File: src/rtl/sram_bist_pkg.sv
// Shared types and constants for the SRAM BIST initiator and its helpers.
package sram_bist_pkg;

    typedef enum logic [2:0] {
        ST_IDLE,
        ST_WR_REQ,
        ST_WR_RSP,
        ST_RD_REQ,
        ST_RD_RSP,
        ST_FIN
    } bist_state_e;

    localparam int MODE_WR_BIT = 0;
    localparam int MODE_RD_BIT = 1;
    localparam int ERR_CNT_W   = 16;
    localparam int WDOG_W      = 16;

    function automatic logic [ERR_CNT_W-1:0] sat_inc(input logic [ERR_CNT_W-1:0] v);
        return (&v) ? v : v + ERR_CNT_W'(1);
    endfunction

endpackage

File: src/rtl/sram_bist_watchdog.sv
// Loadable down-counter; expire_o flags an exhausted count so the owner can abort a wait.
module sram_bist_watchdog #(
    parameter int W = 16
) (
    input  logic         clk_i,
    input  logic         rst_i,
    input  logic         load_i,
    input  logic [W-1:0] load_val_i,
    input  logic         en_i,
    output logic         expire_o
);

    logic [W-1:0] cnt_q;

    always_ff @(posedge clk_i) begin
        if (rst_i) begin
            cnt_q <= '0;
        end else if (load_i) begin
            cnt_q <= load_val_i;
        end else if (en_i && (cnt_q != '0)) begin
            cnt_q <= cnt_q - W'(1);
        end
    end

    assign expire_o = (cnt_q == '0);

endmodule

File: src/rtl/sram_bist_initiator.sv
// SRAM BIST initiator: walks an address range, writes pattern^idx, reads back and compares.
// Optional handshake parity checking is enabled by defining SRAM_BIST_PARITY_CHK_EN.
module sram_bist_initiator
    import sram_bist_pkg::*;
#(
    parameter  int DATA_WIDTH = 32,
    parameter  int NUM_WORDS  = 1024,
    parameter  int TIMEOUT    = 255,
    localparam int AW         = $clog2(NUM_WORDS),
    localparam int BW         = DATA_WIDTH / 8
) (
    input  logic                  clk_i,
    input  logic                  rst_i,
    input  logic                  start_i,
    input  logic [1:0]            mode_i,
    input  logic [AW-1:0]         base_addr_i,
    input  logic [AW:0]           len_i,
    input  logic [DATA_WIDTH-1:0] pattern_i,
    output logic                  busy_o,
    output logic                  done_o,
    output logic [ERR_CNT_W-1:0]  err_count_o,
    output logic [AW-1:0]         err_addr_o,
    output logic                  timeout_o,
    output logic                  par_err_o,
    output logic                  req_o,
    output logic                  we_o,
    output logic [AW-1:0]         addr_o,
    output logic [DATA_WIDTH-1:0] wdata_o,
    output logic [BW-1:0]         be_o,
    output logic                  rready_o,
    output logic                  wuser_o,
    input  logic                  gnt_i,
    input  logic                  gntpar_i,
    input  logic                  rvalid_i,
    input  logic                  rvalidpar_i,
    input  logic                  ruser_i,
    input  logic [DATA_WIDTH-1:0] rdata_i
);

    bist_state_e           state_q, state_d;
    logic [AW-1:0]         base_q;
    logic [AW:0]           len_q, idx_q, idx_d, idx_inc;
    logic [1:0]            mode_q;
    logic [DATA_WIDTH-1:0] pat_q;
    logic [ERR_CNT_W-1:0]  err_cnt_q;
    logic [AW-1:0]         err_addr_q;
    logic                  timeout_q;

    logic                  latch, clr_status, rd_mismatch, set_timeout;
    logic                  wd_en, wd_load, wd_expire;
    logic [AW:0]           addr_sum;
    logic [AW-1:0]         addr_w;
    logic [DATA_WIDTH-1:0] exp_w;

    // Both operands are below NUM_WORDS, so one conditional subtract gives the modulo.
    assign addr_sum = {1'b0, base_q} + idx_q;
    assign addr_w   = (addr_sum >= (AW+1)'(NUM_WORDS)) ? AW'(addr_sum - (AW+1)'(NUM_WORDS))
                                                       : addr_sum[AW-1:0];
    assign exp_w    = pat_q ^ DATA_WIDTH'(idx_q);
    assign idx_inc  = idx_q + (AW+1)'(1);

    always_comb begin
        state_d     = state_q;
        idx_d       = idx_q;
        latch       = 1'b0;
        clr_status  = 1'b0;
        rd_mismatch = 1'b0;
        set_timeout = 1'b0;
        wd_en       = 1'b0;
        case (state_q)
            ST_IDLE: begin
                if (start_i) begin
                    latch      = 1'b1;
                    clr_status = 1'b1;
                    idx_d      = '0;
                    if ((len_i == '0) || (mode_i == 2'b00))
                        state_d = ST_FIN;
                    else if (mode_i[MODE_WR_BIT])
                        state_d = ST_WR_REQ;
                    else
                        state_d = ST_RD_REQ;
                end
            end
            ST_WR_REQ, ST_RD_REQ: begin
                if (gnt_i) begin
                    state_d = (state_q == ST_WR_REQ) ? ST_WR_RSP : ST_RD_RSP;
                end else begin
                    wd_en = 1'b1;
                    if (wd_expire) begin
                        set_timeout = 1'b1;
                        state_d     = ST_FIN;
                    end
                end
            end
            ST_WR_RSP: begin
                if (rvalid_i) begin
                    idx_d   = idx_inc;
                    state_d = ST_WR_REQ;
                    if (idx_inc == len_q) begin
                        if (mode_q[MODE_RD_BIT]) begin
                            idx_d   = '0;
                            state_d = ST_RD_REQ;
                        end else begin
                            state_d = ST_FIN;
                        end
                    end
                end else begin
                    wd_en = 1'b1;
                    if (wd_expire) begin
                        set_timeout = 1'b1;
                        state_d     = ST_FIN;
                    end
                end
            end
            ST_RD_RSP: begin
                if (rvalid_i) begin
                    rd_mismatch = (rdata_i != exp_w);
                    idx_d       = idx_inc;
                    state_d     = (idx_inc == len_q) ? ST_FIN : ST_RD_REQ;
                end else begin
                    wd_en = 1'b1;
                    if (wd_expire) begin
                        set_timeout = 1'b1;
                        state_d     = ST_FIN;
                    end
                end
            end
            ST_FIN:  state_d = ST_IDLE;
            default: state_d = ST_IDLE;
        endcase
    end

    // Every state change starts a fresh wait window.
    assign wd_load = (state_d != state_q);

    sram_bist_watchdog #(.W(WDOG_W)) u_wdog (
        .clk_i      (clk_i),
        .rst_i      (rst_i),
        .load_i     (wd_load),
        .load_val_i (WDOG_W'(TIMEOUT - 1)),
        .en_i       (wd_en),
        .expire_o   (wd_expire)
    );

    always_ff @(posedge clk_i) begin
        if (rst_i) begin
            state_q    <= ST_IDLE;
            idx_q      <= '0;
            base_q     <= '0;
            len_q      <= '0;
            mode_q     <= '0;
            pat_q      <= '0;
            err_cnt_q  <= '0;
            err_addr_q <= '0;
            timeout_q  <= 1'b0;
        end else begin
            state_q <= state_d;
            idx_q   <= idx_d;
            if (latch) begin
                base_q <= base_addr_i;
                len_q  <= len_i;
                mode_q <= mode_i;
                pat_q  <= pattern_i;
            end
            if (clr_status) begin
                err_cnt_q  <= '0;
                err_addr_q <= '0;
                timeout_q  <= 1'b0;
            end else begin
                if (set_timeout)
                    timeout_q <= 1'b1;
                if (rd_mismatch) begin
                    err_cnt_q <= sat_inc(err_cnt_q);
                    if (err_cnt_q == '0)
                        err_addr_q <= addr_w;
                end
            end
        end
    end

`ifdef SRAM_BIST_PARITY_CHK_EN
    logic par_err_q;
    logic unused_ruser;

    always_ff @(posedge clk_i) begin
        if (rst_i)
            par_err_q <= 1'b0;
        else if (clr_status)
            par_err_q <= 1'b0;
        else if (busy_o && ((gntpar_i != ~gnt_i) || (rvalidpar_i != ~rvalid_i)))
            par_err_q <= 1'b1;
    end

    assign par_err_o    = par_err_q;
    assign unused_ruser = ruser_i;
`else
    logic unused_in;
    assign par_err_o = 1'b0;
    assign unused_in = gntpar_i ^ rvalidpar_i ^ ruser_i;
`endif

    assign req_o       = (state_q == ST_WR_REQ) || (state_q == ST_RD_REQ);
    assign we_o        = (state_q == ST_WR_REQ);
    assign rready_o    = (state_q == ST_WR_RSP) || (state_q == ST_RD_RSP);
    assign busy_o      = req_o || rready_o;
    assign done_o      = (state_q == ST_FIN);
    assign addr_o      = req_o ? addr_w : '0;
    assign wdata_o     = we_o ? exp_w : '0;
    assign be_o        = '1;
    assign wuser_o     = 1'b0;
    assign err_count_o = err_cnt_q;
    assign err_addr_o  = err_addr_q;
    assign timeout_o   = timeout_q;

endmodule

File: config.mk
export PLATFORM = ihp-sg13g2
export DESIGN_NAME = sram_bist_initiator
export DESIGN_NICKNAME = d
export VERILOG_FILES = /design/src/rtl/sram_bist_pkg.sv /design/src/rtl/sram_bist_watchdog.sv /design/src/rtl/sram_bist_initiator.sv
export SDC_FILE = /design/constraint.sdc
export NUM_CORES = 1
export LEC_CHECK = 0
export BUFFER_PORTS_ARGS = -buffer_cell sg13g2_buf_4
export CAP_MARGIN = 25
export CORE_ASPECT_RATIO = 1.4
export CORE_MARGIN = 24
export CORE_UTILIZATION = 55
export CTS_CLUSTER_DIAMETER = 150
export DETAILED_ROUTE_END_ITERATION = 8
export HOLD_SLACK_MARGIN = 0.03
export PLACE_DENSITY = 0.93
export SLEW_MARGIN = 20
export SYNTH_ARGS = -nofsm -noshare
export SYNTH_HDL_FRONTEND = slang
export SYNTH_HIERARCHICAL = 1
export SYNTH_SLANG_ARGS = --single-unit
File: constraint.sdc
create_clock -name clk_i -period 3.6 [get_ports clk_i]
set_input_delay 0.72 -clock clk_i [delete_from_list [all_inputs] [get_ports clk_i]]
set_output_delay 0.72 -clock clk_i [all_outputs]
set_load 0.01 [all_outputs]
## Yosys cells after proc, flatten, opt, wreduce, memory -nomap -nowiden

Cells that the tools add are included.

- Input bits: 95
- Flip-flop bits (word level): 112

- Muxes and demuxes: 34
- Add/subtract/negate cells: 5
- Reduce and logical (&&, ||, !) cells: 21
- Bitwise gates (word level): 2
- Equal/unequal tests: 11
- $lt $le $gt $ge: 1

Operators with widths:

| cell | number |
|---|---|
| 2-to-1 mux 11 bit | 5 |
| case mux 11 bit (3 select lines) | 1 |
| logical NOT 16 bit | 2 |
| 2-to-1 mux 32 bit | 1 |
| inequality test 32 bit | 1 |
| bitwise XOR 32 x 11 -> 32 bit | 1 |
| 2-to-1 mux 3 bit | 10 |
| 2-to-1 mux 10 bit | 2 |
| adder 16 x 1 -> 16 bit (second input constant) | 1 |
| 2-to-1 mux 8 bit | 2 |
| AND reduction 16 bit | 1 |
| nonzero test 16 bit | 1 |
| subtractor 16 x 1 -> 16 bit (second input constant) | 1 |
| case mux 3 bit (4 select lines) | 1 |
| adder 10 x 11 -> 11 bit | 1 |
| adder 11 x 1 -> 11 bit (second input constant) | 1 |
| equality test 11 bit | 1 |
| greater-or-equal comparator 11 bit (second input constant) | 1 |
| logical NOT 11 bit | 1 |
| subtractor 10 x 1 -> 10 bit (second input constant) | 1 |
| 2-to-1 mux 1 bit | 9 |
| OR reduction 2 bit | 4 |
| equality test 3 x 2 -> 1 bit (second input constant) | 2 |
| equality test 3 bit (second input constant) | 2 |
| other kinds (14) | 21 |

## Logic depth before layout (Yosys ltp)

Gate-level depths: netlist of run 1.

- Depth after elaboration: 7
- Gate-level depth with buffers: 14
- Mapped depth without buffers: 12

## Modules after synthesis

Netlist of run 1, hierarchy kept.

Modules (own cells, without submodules):

| module | area each (µm²) | instances | cells an instance | seq. area each (µm²) |
|---|---|---|---|---|
| sram_bist_initiator | 10978.8 | 1 | 752 | 4653.9 |
| sram_bist_watchdog | 1732.7 | 1 | 108 | 783.8 |

## Worst setup path after synthesis of run 1

No wires, ideal clock.

- Path type: reg-to-output
- Start: register base_q[0]
- End: output addr_o[9]
- Stages on the path, launching flop included: 11
- Data arrival time: 1392 ps
- Data required time: 2880 ps
- Slack: 1488 ps
- Cell sequence: dfrbpq_1 buf_4 and2_1 buf_4 a221oi_1 nand3_1 a221oi_1 nor4_1 a221oi_1 xnor2_1 nor2_1

- Cells in the longest elaborated chain, start to end: 4
- Elaborated cells between the ends (all ways): 5
- Classes of those cells: add/sub: 2; order compare: 1; mux: 2

Ends and longest elaborated chain:

| what | line | RTL |
|---|---|---|
| start, declared | sram_bist_initiator.sv:41 | `logic [AW-1:0] base_q;` |
| start signal, assigned | sram_bist_initiator.sv:160 | `base_q <= base_addr_i;` |
| adder 10 x 11 -> 11 bit (*) | sram_bist_initiator.sv:56 | `assign addr_sum = {1'b0, base_q} + idx_q;` |
| subtractor 10 x 1 -> 10 bit / greater-or-equal comparator 11 bit (equally long branches) | sram_bist_initiator.sv:57 | `assign addr_w = (addr_sum >= (AW+1)'(NUM_WORDS)) ? AW'(addr_sum - (AW+1)'(NUM_WORDS))` |
| 2-to-1 mux 10 bit (*) | sram_bist_initiator.sv:57 |  |
| 2-to-1 mux 10 bit (*) | sram_bist_initiator.sv:207 | `assign addr_o = req_o ? addr_w : '0;` |
| end, declared | sram_bist_initiator.sv:27 | `output logic [AW-1:0] addr_o,` |

Mark *: on every way between the ends. The rest lies on a longest branch, timed or not.

## Final worst setup path of run 1

- Start: register idx_q[1]
- End: output addr_o[9]

- Cells in the longest elaborated chain, start to end: 4
- Elaborated cells between the ends (all ways): 5
- Classes of those cells: add/sub: 2; order compare: 1; mux: 2

Ends and longest elaborated chain:

| what | line | RTL |
|---|---|---|
| start, declared | sram_bist_initiator.sv:42 | `logic [AW:0] len_q, idx_q, idx_d, idx_inc;` |
| start signal, assigned | sram_bist_initiator.sv:158 | `idx_q <= idx_d;` |
| adder 10 x 11 -> 11 bit (*) | sram_bist_initiator.sv:56 |  |
| subtractor 10 x 1 -> 10 bit / greater-or-equal comparator 11 bit (equally long branches) | sram_bist_initiator.sv:57 |  |
| 2-to-1 mux 10 bit (*) | sram_bist_initiator.sv:57 |  |
| 2-to-1 mux 10 bit (*) | sram_bist_initiator.sv:207 |  |

Marked as above.

==> results.md, run 1 <==
* Die width at 176 um
* Pins over their slew limit at 0
* Period utilization at 82.0%
* Commonest cells post-synth: nand2_1 (141), dfrbpq_1 (111), a21oi_1 (98)
* RSZ-0062 raised after global routing: no
* Status: finished, violations left
* CP cell instances: buf_1 -> buf_1 -> and3_1 -> a221oi_1 -> nand3_1 -> a221oi_1 -> nor4_1 -> a221oi_1 -> xnor2_1 -> nor2_1 -> buf_4
* Total number of vias at approximately 6700
* Post-Syn Area at 12700 um^2
* TNS Setup at 0 ps
* Inserted Diodes at 0
* Synth area leaders: dfrbpq_1 (43%), nand2_1 (8.1%), a21oi_1 (7.0%)
* Max Clk Rate at 339 MHz
* Synth-to-layout area growth at 30.3%
* Vias in the first global route at 6542
* Slowest-stage cell, CP: a221oi_1
* Final worst slack at ~650 ps
* Routability cong. at 0.570
* Failing checks: fanout limit
* Hold buffer count at cts at 0
* Final min period at about 3000 ps
* Post-detail-place hpwl at 25100 um
* Largest net degree at the start of global routing at 17
* Warnings from Yosys at 4
* Row cnt at 46
* N_taps at 0
* CTS clock-pin slew for the worst setup and hold paths at 30 ps
* Core ar. at 22300 um^2
* Yosys reg bits at 111
* TritonCTS Buffers at 17
* Layout Nets at 1253
* Port buffer count at 165
* Antenna-violating nets left at 0
* Slew margin rel. at 81.2%
* Worst Path Max Fanout at 8
* Drt pass-1 iters at 4
* Endpoints failing setup at 0
* Initial Utilization at 57.0%
* Maximum capacitance violations at 0
* Setup Fix Bufs, Post-CTS at 0
* VDD IR max at 6.47 mV
* Worst path bufs/invs at 3
* TritonCTS clock tree: done
* Slew @ Worst Pin at 471 ps
* First-pass GRT wire length at 46500 um
* Hold Violations, Final at 0
* CP Capture Type: output port
* Share of cells above drive strength 1 at 17.2%
* GRT Util Overall at around 10%
* I/O pins at 175
* Worst min path class: reg -> reg
* Dominant cell by count in the synthesized netlist: nand2_1
* Area share of the largest cell type after synthesis at a little over two fifths
* Seq/Total Area, Yosys at 42.8%
* Cell mode on critical path: a221oi_1
* WP data required at 2880 ps
* Chip Height at around 230 um
* Area leader, netlist: dfrbpq_1
* Startpoint type of the worst setup path: register
* Post-Synthesis Cells at 860
* Fin util at 74.3%
* Die Area at 40200 um^2
* Latest clock arrival within the worst-skew pair at 300 ps
* CP Class: reg -> out
* Cell variety after synth at 39
* Routed length per instance at 26.3 um
* H-tree depth at 4
* Via density at between 5 and 6
* # clock sinks at roughly 110
* Clock root cell: buf_8
* Power density over the cells at 203 nW/um^2
* CTS-repair resized insts at 0
* Ys flop type: dfrbpq_1
* Initial DRC Count at approximately 500
* Initial antenna violation count at 0
* Max-fanout violation count at 1
* P_leak at about 0.47 uW
* GRT overflow at 0
* Delay-heaviest family, CP: compound AO/OA/AOI/OAI gates
* Place WS at 918 ps
* Crit path DAT at about 2200 ps
* Residual DRC at 0
* Final wirelength at 30500 um
* Clk_skew at 10.7 ps
* Worst path max stage delay at around 260 ps
* Synthesized area per cell at 14.8 um^2
* Max clock buf depth at 2
## worst min-delay path, stage by stage, from the launching register on
cell,delay [ps]
dfrbpq_1,180
nand2_1,30
a21oi_1,50
## registers in the layout, summed over array words and instances (netlist names)
signal / flops
len_q: 11
timeout_o: 1
err_count_o: 16
err_addr_o: 10
pat_q: 32
u_wdog/cnt_q: 16
base_q: 10
mode_q: 1
idx_q: 11
state_q: 3
## stage by stage
stage                     std cells  instance area [um^2]  power (uW)  hold slack [ps]
final                          1157                 16600        3370              301
after global routing           1157                 16600        3490              329
after CTS                      1157                 16600        3380              304
after detailed placement       1139                 15800        2360              295
after global placement         1139                 15800        2340              278
after floorplan                 990                 13700        2170              285
## layer usage
metal / up-vias / share of wire (%) / routed length, um / track usage [%]
Metal1: 3467 / - / - / -
Metal2: 3017 / 56 / 17200 / 28.9
Metal3: 262 / 38 / 11700 / 13.7
Metal4: 0 / 5.2 / 1580 / 0.325
Metal5: - / 0 / 0 / 0
## cell families (layout without fill, tap and decap cells)
logic type | after synthesis | in the layout | share of synthesized area, %
DFF | 111 | 111 | 42.8
xor gates and xnor gates | 84 | 84 | 9.59
buffers and inverters | 95 | 262 | 6.02
AOI/OAI and AO/OA | 162 | 162 | 12.5
and+or+nand+nor | 397 | 397 | 27.8
other | 3 | 133 | 0.171
muxes | 8 | 8 | 1.14
## cells in the final DEF (no fill, tap or decap), drive strengths merged, types with 11 or more instances in the layout
master,Yosys,layout
nand3,26,26
nor4,21,21
o21ai,37,37
nand2,142,142
and2,47,47
xnor2,45,45
nor3,23,23
inv,28,29
a21oi,99,99
xor2,39,39
nor2b,11,11
nand2b,15,15
a221oi,15,15
nand4,19,19
buf,67,233
nor2,60,60
dfrbpq,111,111
tielo,1,11
tiehi,2,122
## cell type report
class                      count  area, um^2
timing repair buffer         216        2770
sequential                   111        5440
inverter                      28         152
clock buffer                  17         749
tie                          133         965
clock inverter                 1        5.44
fill                         991        5720
multi-input combinational    651        6490
## worst paths after layout
kind,startpoint,slack [ps],endpoint,cells after the start
setup reg to reg,idx_q[2]$_SDFFE_PP0P_,810,u_wdog/cnt_q[9]$_SDFFE_PP0P_,12
hold reg to reg,err_addr_o[5]$_SDFFE_PP0P_,300,err_addr_o[5]$_SDFFE_PP0P_,2
hold / removal,err_addr_o[5]$_SDFFE_PP0P_,300,err_addr_o[5]$_SDFFE_PP0P_,2
setup / recovery,idx_q[1]$_SDFFE_PP0P_,650,addr_o[9],11
## where the power goes
group | internal [uW] | total [uW] | switching, uW
combinational | 215 | 495 | 280
sequential | 1800 | 1860 | 63.7
clock | 666 | 1020 | 349
Power figures use the tool's default switching activity.
==> run 2: changes to the inputs <==
--- a/config.mk
+++ b/config.mk
@@ -5,15 +5,16 @@
 export SDC_FILE = /design/constraint.sdc
 export NUM_CORES = 1
 export LEC_CHECK = 0
+export ABC_AREA = 1
 export BUFFER_PORTS_ARGS = -buffer_cell sg13g2_buf_4
 export CAP_MARGIN = 25
 export CORE_ASPECT_RATIO = 1.4
 export CORE_MARGIN = 24
-export CORE_UTILIZATION = 55
+export CORE_UTILIZATION = 50
 export CTS_CLUSTER_DIAMETER = 150
 export DETAILED_ROUTE_END_ITERATION = 8
 export HOLD_SLACK_MARGIN = 0.03
-export PLACE_DENSITY = 0.93
+export PLACE_DENSITY = 0.89
 export SLEW_MARGIN = 20
 export SYNTH_ARGS = -nofsm -noshare
 export SYNTH_HDL_FRONTEND = slang
==> constraint.sdc (replaced) <==
create_clock -name clk_i -period 2.5 [get_ports clk_i]
set_input_delay 0.5 -clock clk_i [delete_from_list [all_inputs] [get_ports clk_i]]
set_output_delay 0.5 -clock clk_i [all_outputs]
set_load 0.01 [all_outputs]
==> run 2 against run 1 <==
The run still ends with fanout limit unresolved. Worst setup slack worse by 480 ps. Wire length is 5.6% lower. Via count decreased by 5.8%. First-iteration DRC count is 22% lower. Worst hold slack worse by 6.3 ps. Total power is 64% higher.
==> results.md, run 2 <==
* Via density at 5.35 (-8.2%)
* Worst min path class: reg -> reg
* Row cnt at 48 (+4.3%)
* Drt pass-1 iters at 5 (+1)
* Chip Height at 234 um (+2.8%)
* Total number of vias at 6356 (-5.8%)
* Hold Violations, Final at 0 (unchanged)
* Ys flop type: dfrbpq_1
* Seq/Total Area, Yosys at 43.9% (+1.1 points)
* CP Capture Type: output port
* TritonCTS Buffers at 17 (unchanged)
* Antenna-violating nets left at 0 (unchanged)
* CP Class: reg -> out
* Final min period at 2330 ps
* Power density over the cells at 337 nW/um^2 (+66%)
* Largest register FFs at 32 (unchanged)
* Final wirelength at 28800 um (-5.6%)
* Die Area at 42400 um^2 (+5.5%)
* Die width at 181 um (+2.6%)
* Cell Area, Placed at 15500 um^2 (-2.1%)
* Slew margin rel. at 89.5% (+8.3 points)
* Fin cells at 1187 (+2.6%)
* P_leak at 0.595 uW (+26%)
* I/O pins at 175 (unchanged)
* Share of cells above drive strength 1 at 19.7% (+2.5 points)
* Worst Path Max Fanout at 8 (unchanged)
* Routed length per instance at 24.2 um (-8.0%)
* Cell variety after synth at 35 (-10%)
* H-tree depth at 4 (unchanged)
* Max clock buf depth at 2 (unchanged)
* Maximum capacitance violations at 0 (unchanged)
* Clk_skew at 7.19 ps (-3.47 ps)
* Startpoint type of the worst setup path: register
* # clock sinks at 111 (unchanged)
* Latest clock arrival within the worst-skew pair at 300 ps (about the same)
* Area share of the largest cell type after synthesis at 43.9% (+1.1 points)
* Residual DRC at 0 (unchanged)
* Status: finished, violations left
* Post-Syn Area at 12400 um^2 (-2.5%)
* Slew @ Worst Pin at 264 ps (-208 ps)
* Post-detail-place hpwl at 24000 um (-4.4%)
* N_taps at 0 (unchanged)
* Port buffer count at 165 (unchanged)
* Synth-to-layout area growth at 32.1%
* TNS Setup at 0 ps (unchanged)
* GRT overflow at 0 (unchanged)
* Most common cell after layout, fill and taps aside: buf_4
* Inserted Diodes at 0 (unchanged)
* Pins over their slew limit at 0 (unchanged)
* Endpoints failing setup at 0 (unchanged)
* TritonCTS clock tree: done
* Area leader, netlist: dfrbpq_1
* Synth area leaders: dfrbpq_1 (44%), a21oi_1 (9.2%), o21ai_1 (7.0%)
* Initial DRC Count at 383 (-22%)
* Core ar. at 24100 um^2 (+8.3%)
* Placed Cells at 1156 (+1.5%)
* Initial Utilization at 51.4% (-5.7 points)
* Clock root cell: buf_8
* WP data required at 2000 ps (-880 ps)
* Reg2reg setup slack at 200 ps (-610 ps)
* Commonest cells post-synth: a21oi_1 (126), dfrbpq_1 (111), inv_1 (106)
* Initial antenna violation count at 0 (unchanged)
* Largest net degree at the start of global routing at 17 (unchanged)
* Max Clk Rate at roughly 430 MHz
* Fin util at 67.9% (-6.4 points)
* Layout Nets at 1283 (+2.4%)
* Dominant cell by count in the synthesized netlist: a21oi_1
* VDD IR max at 7.34 mV (+13%)
* Biggest register: pat_q
* Vias in the first global route at 6231 (-4.8%)
* GRT Util Overall at 9.09% (-1.2 points)
* Period utilization at between 90% and 100%
* Post-Synthesis Cells at 851 (-1.0%)
* Max-fanout violation count at 1 (unchanged)
* Post-route cell area at 16400 um^2 (-1.1%)
* Most frequent cells in the layout: buf_4 (166), a21oi_1 (126), tiehi (122)
* Failing checks: fanout limit
* Yosys reg bits at 111 (unchanged)
* # fillers at 1190 (+20%)
* Crit path DAT at 1830 ps (-400 ps)
* Synthesized area per cell at 14.6 um^2 (-1.4%)
* Routability cong. at 0.607 (+6.4%)
* CTS clock-pin slew for the worst setup and hold paths at 30 ps (about the same)
* First-pass GRT wire length at 43300 um (-6.7%)
* Warnings from Yosys at 4 (unchanged)
==> run 2: cell count changes in the layout (fill, tap and decap cells not counted), sizes merged, moves of 11 or more <==
cell    delta
a21oi     +37
a221oi    -14
and2      -42
buf       +25
inv       +80
nand2     -67
nand4     -12
nor2      +29
nor4      -11
o21ai     +58
==> run 2: logic make-up (layout without fill, tap and decap cells) <==
group           count (synthesis)  in the layout  synth area share, %
flops                         111            111                 43.9
buf+inv                       162            367                 11.0
other cells                     3            134                0.176
xor+xnor                       80             80                 9.37
simple gates                  261            261                 18.0
compound gates                234            234                 17.6
==> run 2: worst max-delay path, cell delays in order, from the launching register on <==
cell and delay (ps):
dfrbpq_2 200, buf_8 90, nand2_2 60, o21ai_1 140
nand2_1 70, nand2_1 70, nand2_2 60, nand3_1 60
nand3_1 120, nand3_1 80, nand3_1 120, buf_1 100
nand2_1 40, xor2_1 160, nor2_2 70, buf_4 80
==> run 2: routing by layer <==
layer   vias to the layer above  routed length (um)  GRT usage (%)
Metal4                        4                1230          0.222
Metal5                        -                  22              0
Metal3                      188               13400           14.5
Metal2                     2774               14100           22.6
Metal1                     3390                   -              -
==> run 2: worst paths after layout <==
kind | from | end | cells after the start
min | pat_q[4]$_SDFFE_PP0P_ | pat_q[4]$_SDFFE_PP0P_ | 2
max reg2reg | idx_q[0]$_SDFFE_PP0P_ | err_addr_o[8]$_SDFFE_PP0P_ | 25
min reg2reg | pat_q[4]$_SDFFE_PP0P_ | pat_q[4]$_SDFFE_PP0P_ | 2
max | idx_q[0]$_SDFFE_PP0P_ | addr_o[8] | 15
==> run 2: power breakdown <==
| part | internal, uW | switching (uW) |
|---|---|---|
| logic | 522 | 679 |
| clock network | 959 | 499 |
| registers | 2720 | 137 |
| total | 4200 | 1320 |
==> run 2: through the flow <==
stage	hold WS [ps]	worst slack [ps]	power (uW)
2_1_floorplan	272	341	3700
3_5_place_dp	287	298	4020
3_3_place_gp	277	324	3980
6_report	294	175	5520
5_1_grt	318	-67.1	5760
4_1_cts	296	1.34	5500
==> run 2: area by class of cell <==
class | count | area (um^2) | area share [%]
Multi-Input combinational cell | 575 | 5600 | 34.2
Sequential cell | 111 | 5440 | 33.2
Clock buffer | 17 | 749 | 4.58
Timing Repair Buffer | 241 | 3010 | 18.4
Tie cell | 134 | 973 | 5.94
Clock inverter | 1 | 5.44 | 0.0332
Inverter | 108 | 602 | 3.68
==> run 2: timing repair <==
action,CTS,global route
hold buffers,0,0
cloned,0,0
pin swaps,0,4
endpoints found under the setup margin,1,4
resized for setup,1,13
setup buffers,0,13
==> run 3: changes to the inputs <==
--- a/config.mk
+++ b/config.mk
@@ -5,7 +5,6 @@
 export SDC_FILE = /design/constraint.sdc
 export NUM_CORES = 1
 export LEC_CHECK = 0
-export ABC_AREA = 1
 export BUFFER_PORTS_ARGS = -buffer_cell sg13g2_buf_4
 export CAP_MARGIN = 25
 export CORE_ASPECT_RATIO = 1.4
==> run 3 against run 2 <==
The flow still finishes with violations (fanout limit). Highest routed layer is now Metal4. Worst hold slack better by 0.68 ps. Fmax is 2.9% lower. Total power is 12% lower. Non-clock buffer count shrank 15. Clock skew decreased by 2.4 ps. Clock power about the same.
==> results.md, run 3 (synthesis gave the netlist of run 1 again) <==
* Startpoint type of the worst setup path: register
* Failing checks: fanout limit
* Reg2reg start: idx_q[2]$_SDFFE_PP0P_
* GRT Util Overall at 9.47% (+0.38 points)
* Final wirelength at 30500 um (+6.1%)
* Maximum capacitance violations at 0 (unchanged)
* Port buffer count at 165 (unchanged)
* TNS Setup at 0 ps (unchanged)
* H-tree depth at 4 (unchanged)
* Chip Height at 237 um (+1.0%)
* Post-detail-place hpwl at 25400 um (+5.9%)
* Worst path max stage delay at 230 ps (+30 ps)
* Slew margin rel. at 81.7% (-7.8 points)
* I/O pins at 175 (unchanged)
* Endpoints failing setup at 0 (unchanged)
* Metal4 Use GR at 0.168% (-0.054 points)
* Pins over their slew limit at 0 (unchanged)
* Max Clk Rate at 417 MHz (-2.9%)
* Delay-heaviest family, CP: simple AND/OR/NAND/NOR gates
* Slew @ Worst Pin at 460 ps (+196 ps)
* GRT overflow at 0 (unchanged)
* Hold Violations, Final at 0 (unchanged)
* Total power draw at 4860 uW (-12%)
* Max-fanout violation count at 1 (unchanged)
* Via density at 5.77 (+7.8%)
* Cell mode on critical path: a221oi_1
* Total number of vias at 6734 (+5.9%)
* Max clock buf depth at 2 (unchanged)
* Most common cell after layout, fill and taps aside: buf_4
* Power density over the cells at 291 nW/um^2 (-13%)
* GRT Max-Usage Layer: Metal2
* Hold path start: timeout_o$_SDFFE_PP0P_
* Hold buffer count at cts at 0 (unchanged)
* Core ar. at 24900 um^2 (+3.2%)
* Worst Path Max Fanout at 7 (-1)
* VDD IR max at 4.78 mV (-35%)
* Largest register FFs at 32 (unchanged)
* WP data required at 2000 ps (about the same)
* TritonCTS clock tree: done
* Worst setup startpoint: idx_q[0]$_SDFFE_PP0P_
* P_leak at 0.619 uW (+4.0%)
* Slowest-stage cell, CP: dfrbpq_1
* GRT Metal2 Usage at 27.1% (+4.5 points)
* Share of cells above drive strength 1 at 17.9% (-1.8 points)
* Crit path DAT at 1900 ps (+70 ps)
* Period utilization at 95.8% (+2.8 points)
* Latest clock arrival within the worst-skew pair at 300 ps (about the same)
* Row cnt at 49 (+2.1%)
* CP Capture Type: output port
* Clk_skew at 4.77 ps (-2.42 ps)
* Vias in the first global route at 6526 (+4.7%)
* Die Area at 43300 um^2 (+1.9%)
* Status: finished, violations left
* Final min period at 2400 ps (+70.1 ps)
* Initial DRC Count at 437 (+14%)
* First-pass GRT wire length at 46000 um (+6.2%)
* # clock sinks at 111 (unchanged)
* CP cell instances: and2_2 -> a221oi_1 -> buf_1 -> and3_1 -> a221oi_1 -> or3_1 -> a221oi_1 -> xnor2_1 -> nor2_1 -> buf_4
* Routability cong. at 0.558 (-8.1%)
* Worst path bufs/invs at 2 (-1)
* Clock root cell: buf_8
* Drt pass-1 iters at 4 (-1)
* Reg2reg setup slack at 220 ps (+20 ps)
* Worst min path class: reg -> reg
* Biggest register: pat_q
* Inserted Diodes at 0 (unchanged)
* Antenna-violating nets left at 0 (unchanged)
* Residual DRC at 0 (unchanged)
* RSZ-0062 raised after global routing: yes
* Initial antenna violation count at 0 (unchanged)
* Most frequent cells in the layout: buf_4 (165), nand2_1 (140), tiehi (122)
* TritonCTS Buffers at 17 (unchanged)
* Routed length per instance at 26.2 um (+7.9%)
* Largest net degree at the start of global routing at 17 (unchanged)
* Die width at 183 um (+0.92%)
* CP Class: reg -> out
* N_taps at 0 (unchanged)
* Synth-to-layout area growth at 31.1%
* Layout Nets at 1263 (-1.6%)
* Metal3 GRT Util at 12.4% (-2.1 points)
* Initial Utilization at 51.1% (-0.33 points)
* CTS clock-pin slew for the worst setup and hold paths at 30 ps (about the same)
-- run 3: worst paths after layout --
path / to / cells past startpoint
worst max-delay path: addr_o[9] / 10
worst min-delay path: timeout_o$_SDFFE_PP0P_ / 2
worst max register to register: u_wdog/cnt_q[12]$_SDFFE_PP0P_ / 12
worst min register to register: timeout_o$_SDFFE_PP0P_ / 2
-- run 3: metal layers --
metal | vias to the layer above | part of all wire, % | wire [um]
Metal1 | 3464 | - | -
Metal2 | 3051 | 57 | 17500
Metal3 | 219 | 38 | 11500
Metal4 | 0 | 5.2 | 1590
Metal5 | - | 0 | 0
-- run 3: area by class of cell --
| cell class | count | area (um^2) |
|---|---|---|
| Inverter | 28 | 152 |
| Multi-Input combinational cell | 651 | 6500 |
| Clock buffer | 17 | 749 |
| Tie cell | 133 | 965 |
| Fill cell | 1244 | 8230 |
| Timing Repair Buffer | 226 | 2850 |
| Sequential cell | 111 | 5440 |
| Clock inverter | 1 | 5.44 |
-- run 3: where the power goes --
part / internal, uW / switching, uW / total (uW)
Sequential: 2590 / 91.6 / 2680
Combinational: 315 / 402 / 718
Clock: 959 / 501 / 1460
Total: 3860 / 995 / 4860
-- run 3: per-stage QoR --
step	instances	worst slack, ps	hold WS, ps	instance area, um^2	util [%]
2_1_floorplan	990	600	285	13700	-
3_3_place_gp	1144	293	280	15800	63.7
3_5_place_dp	1144	222	296	15800	63.7
4_1_cts	1165	10.8	304	16600	66.8
5_1_grt	1167	-13.3	315	16700	66.9
6_report	1167	104	295	16700	66.9
-- run 3: timing repair --
action	CTS	global route
cloned	0	0
setup buffers	3	2
pin swaps	2	6
endpoints found under the setup margin	1	20
endpoints found under the hold margin	0	0
resized for setup	0	7
-- run 3: worst register-to-register path, stage delays in order, from the launching register on --
cell      delay [ps]
dfrbpq_1         260
nand3_1          190
nor4_2           310
mux2_1           230
nor4_2           160
and3_1           180
a221oi_1         120
nor2b_1          110
nor2_1            80
buf_1            140
buf_2            150
nor2_1            60
a221oi_1         150
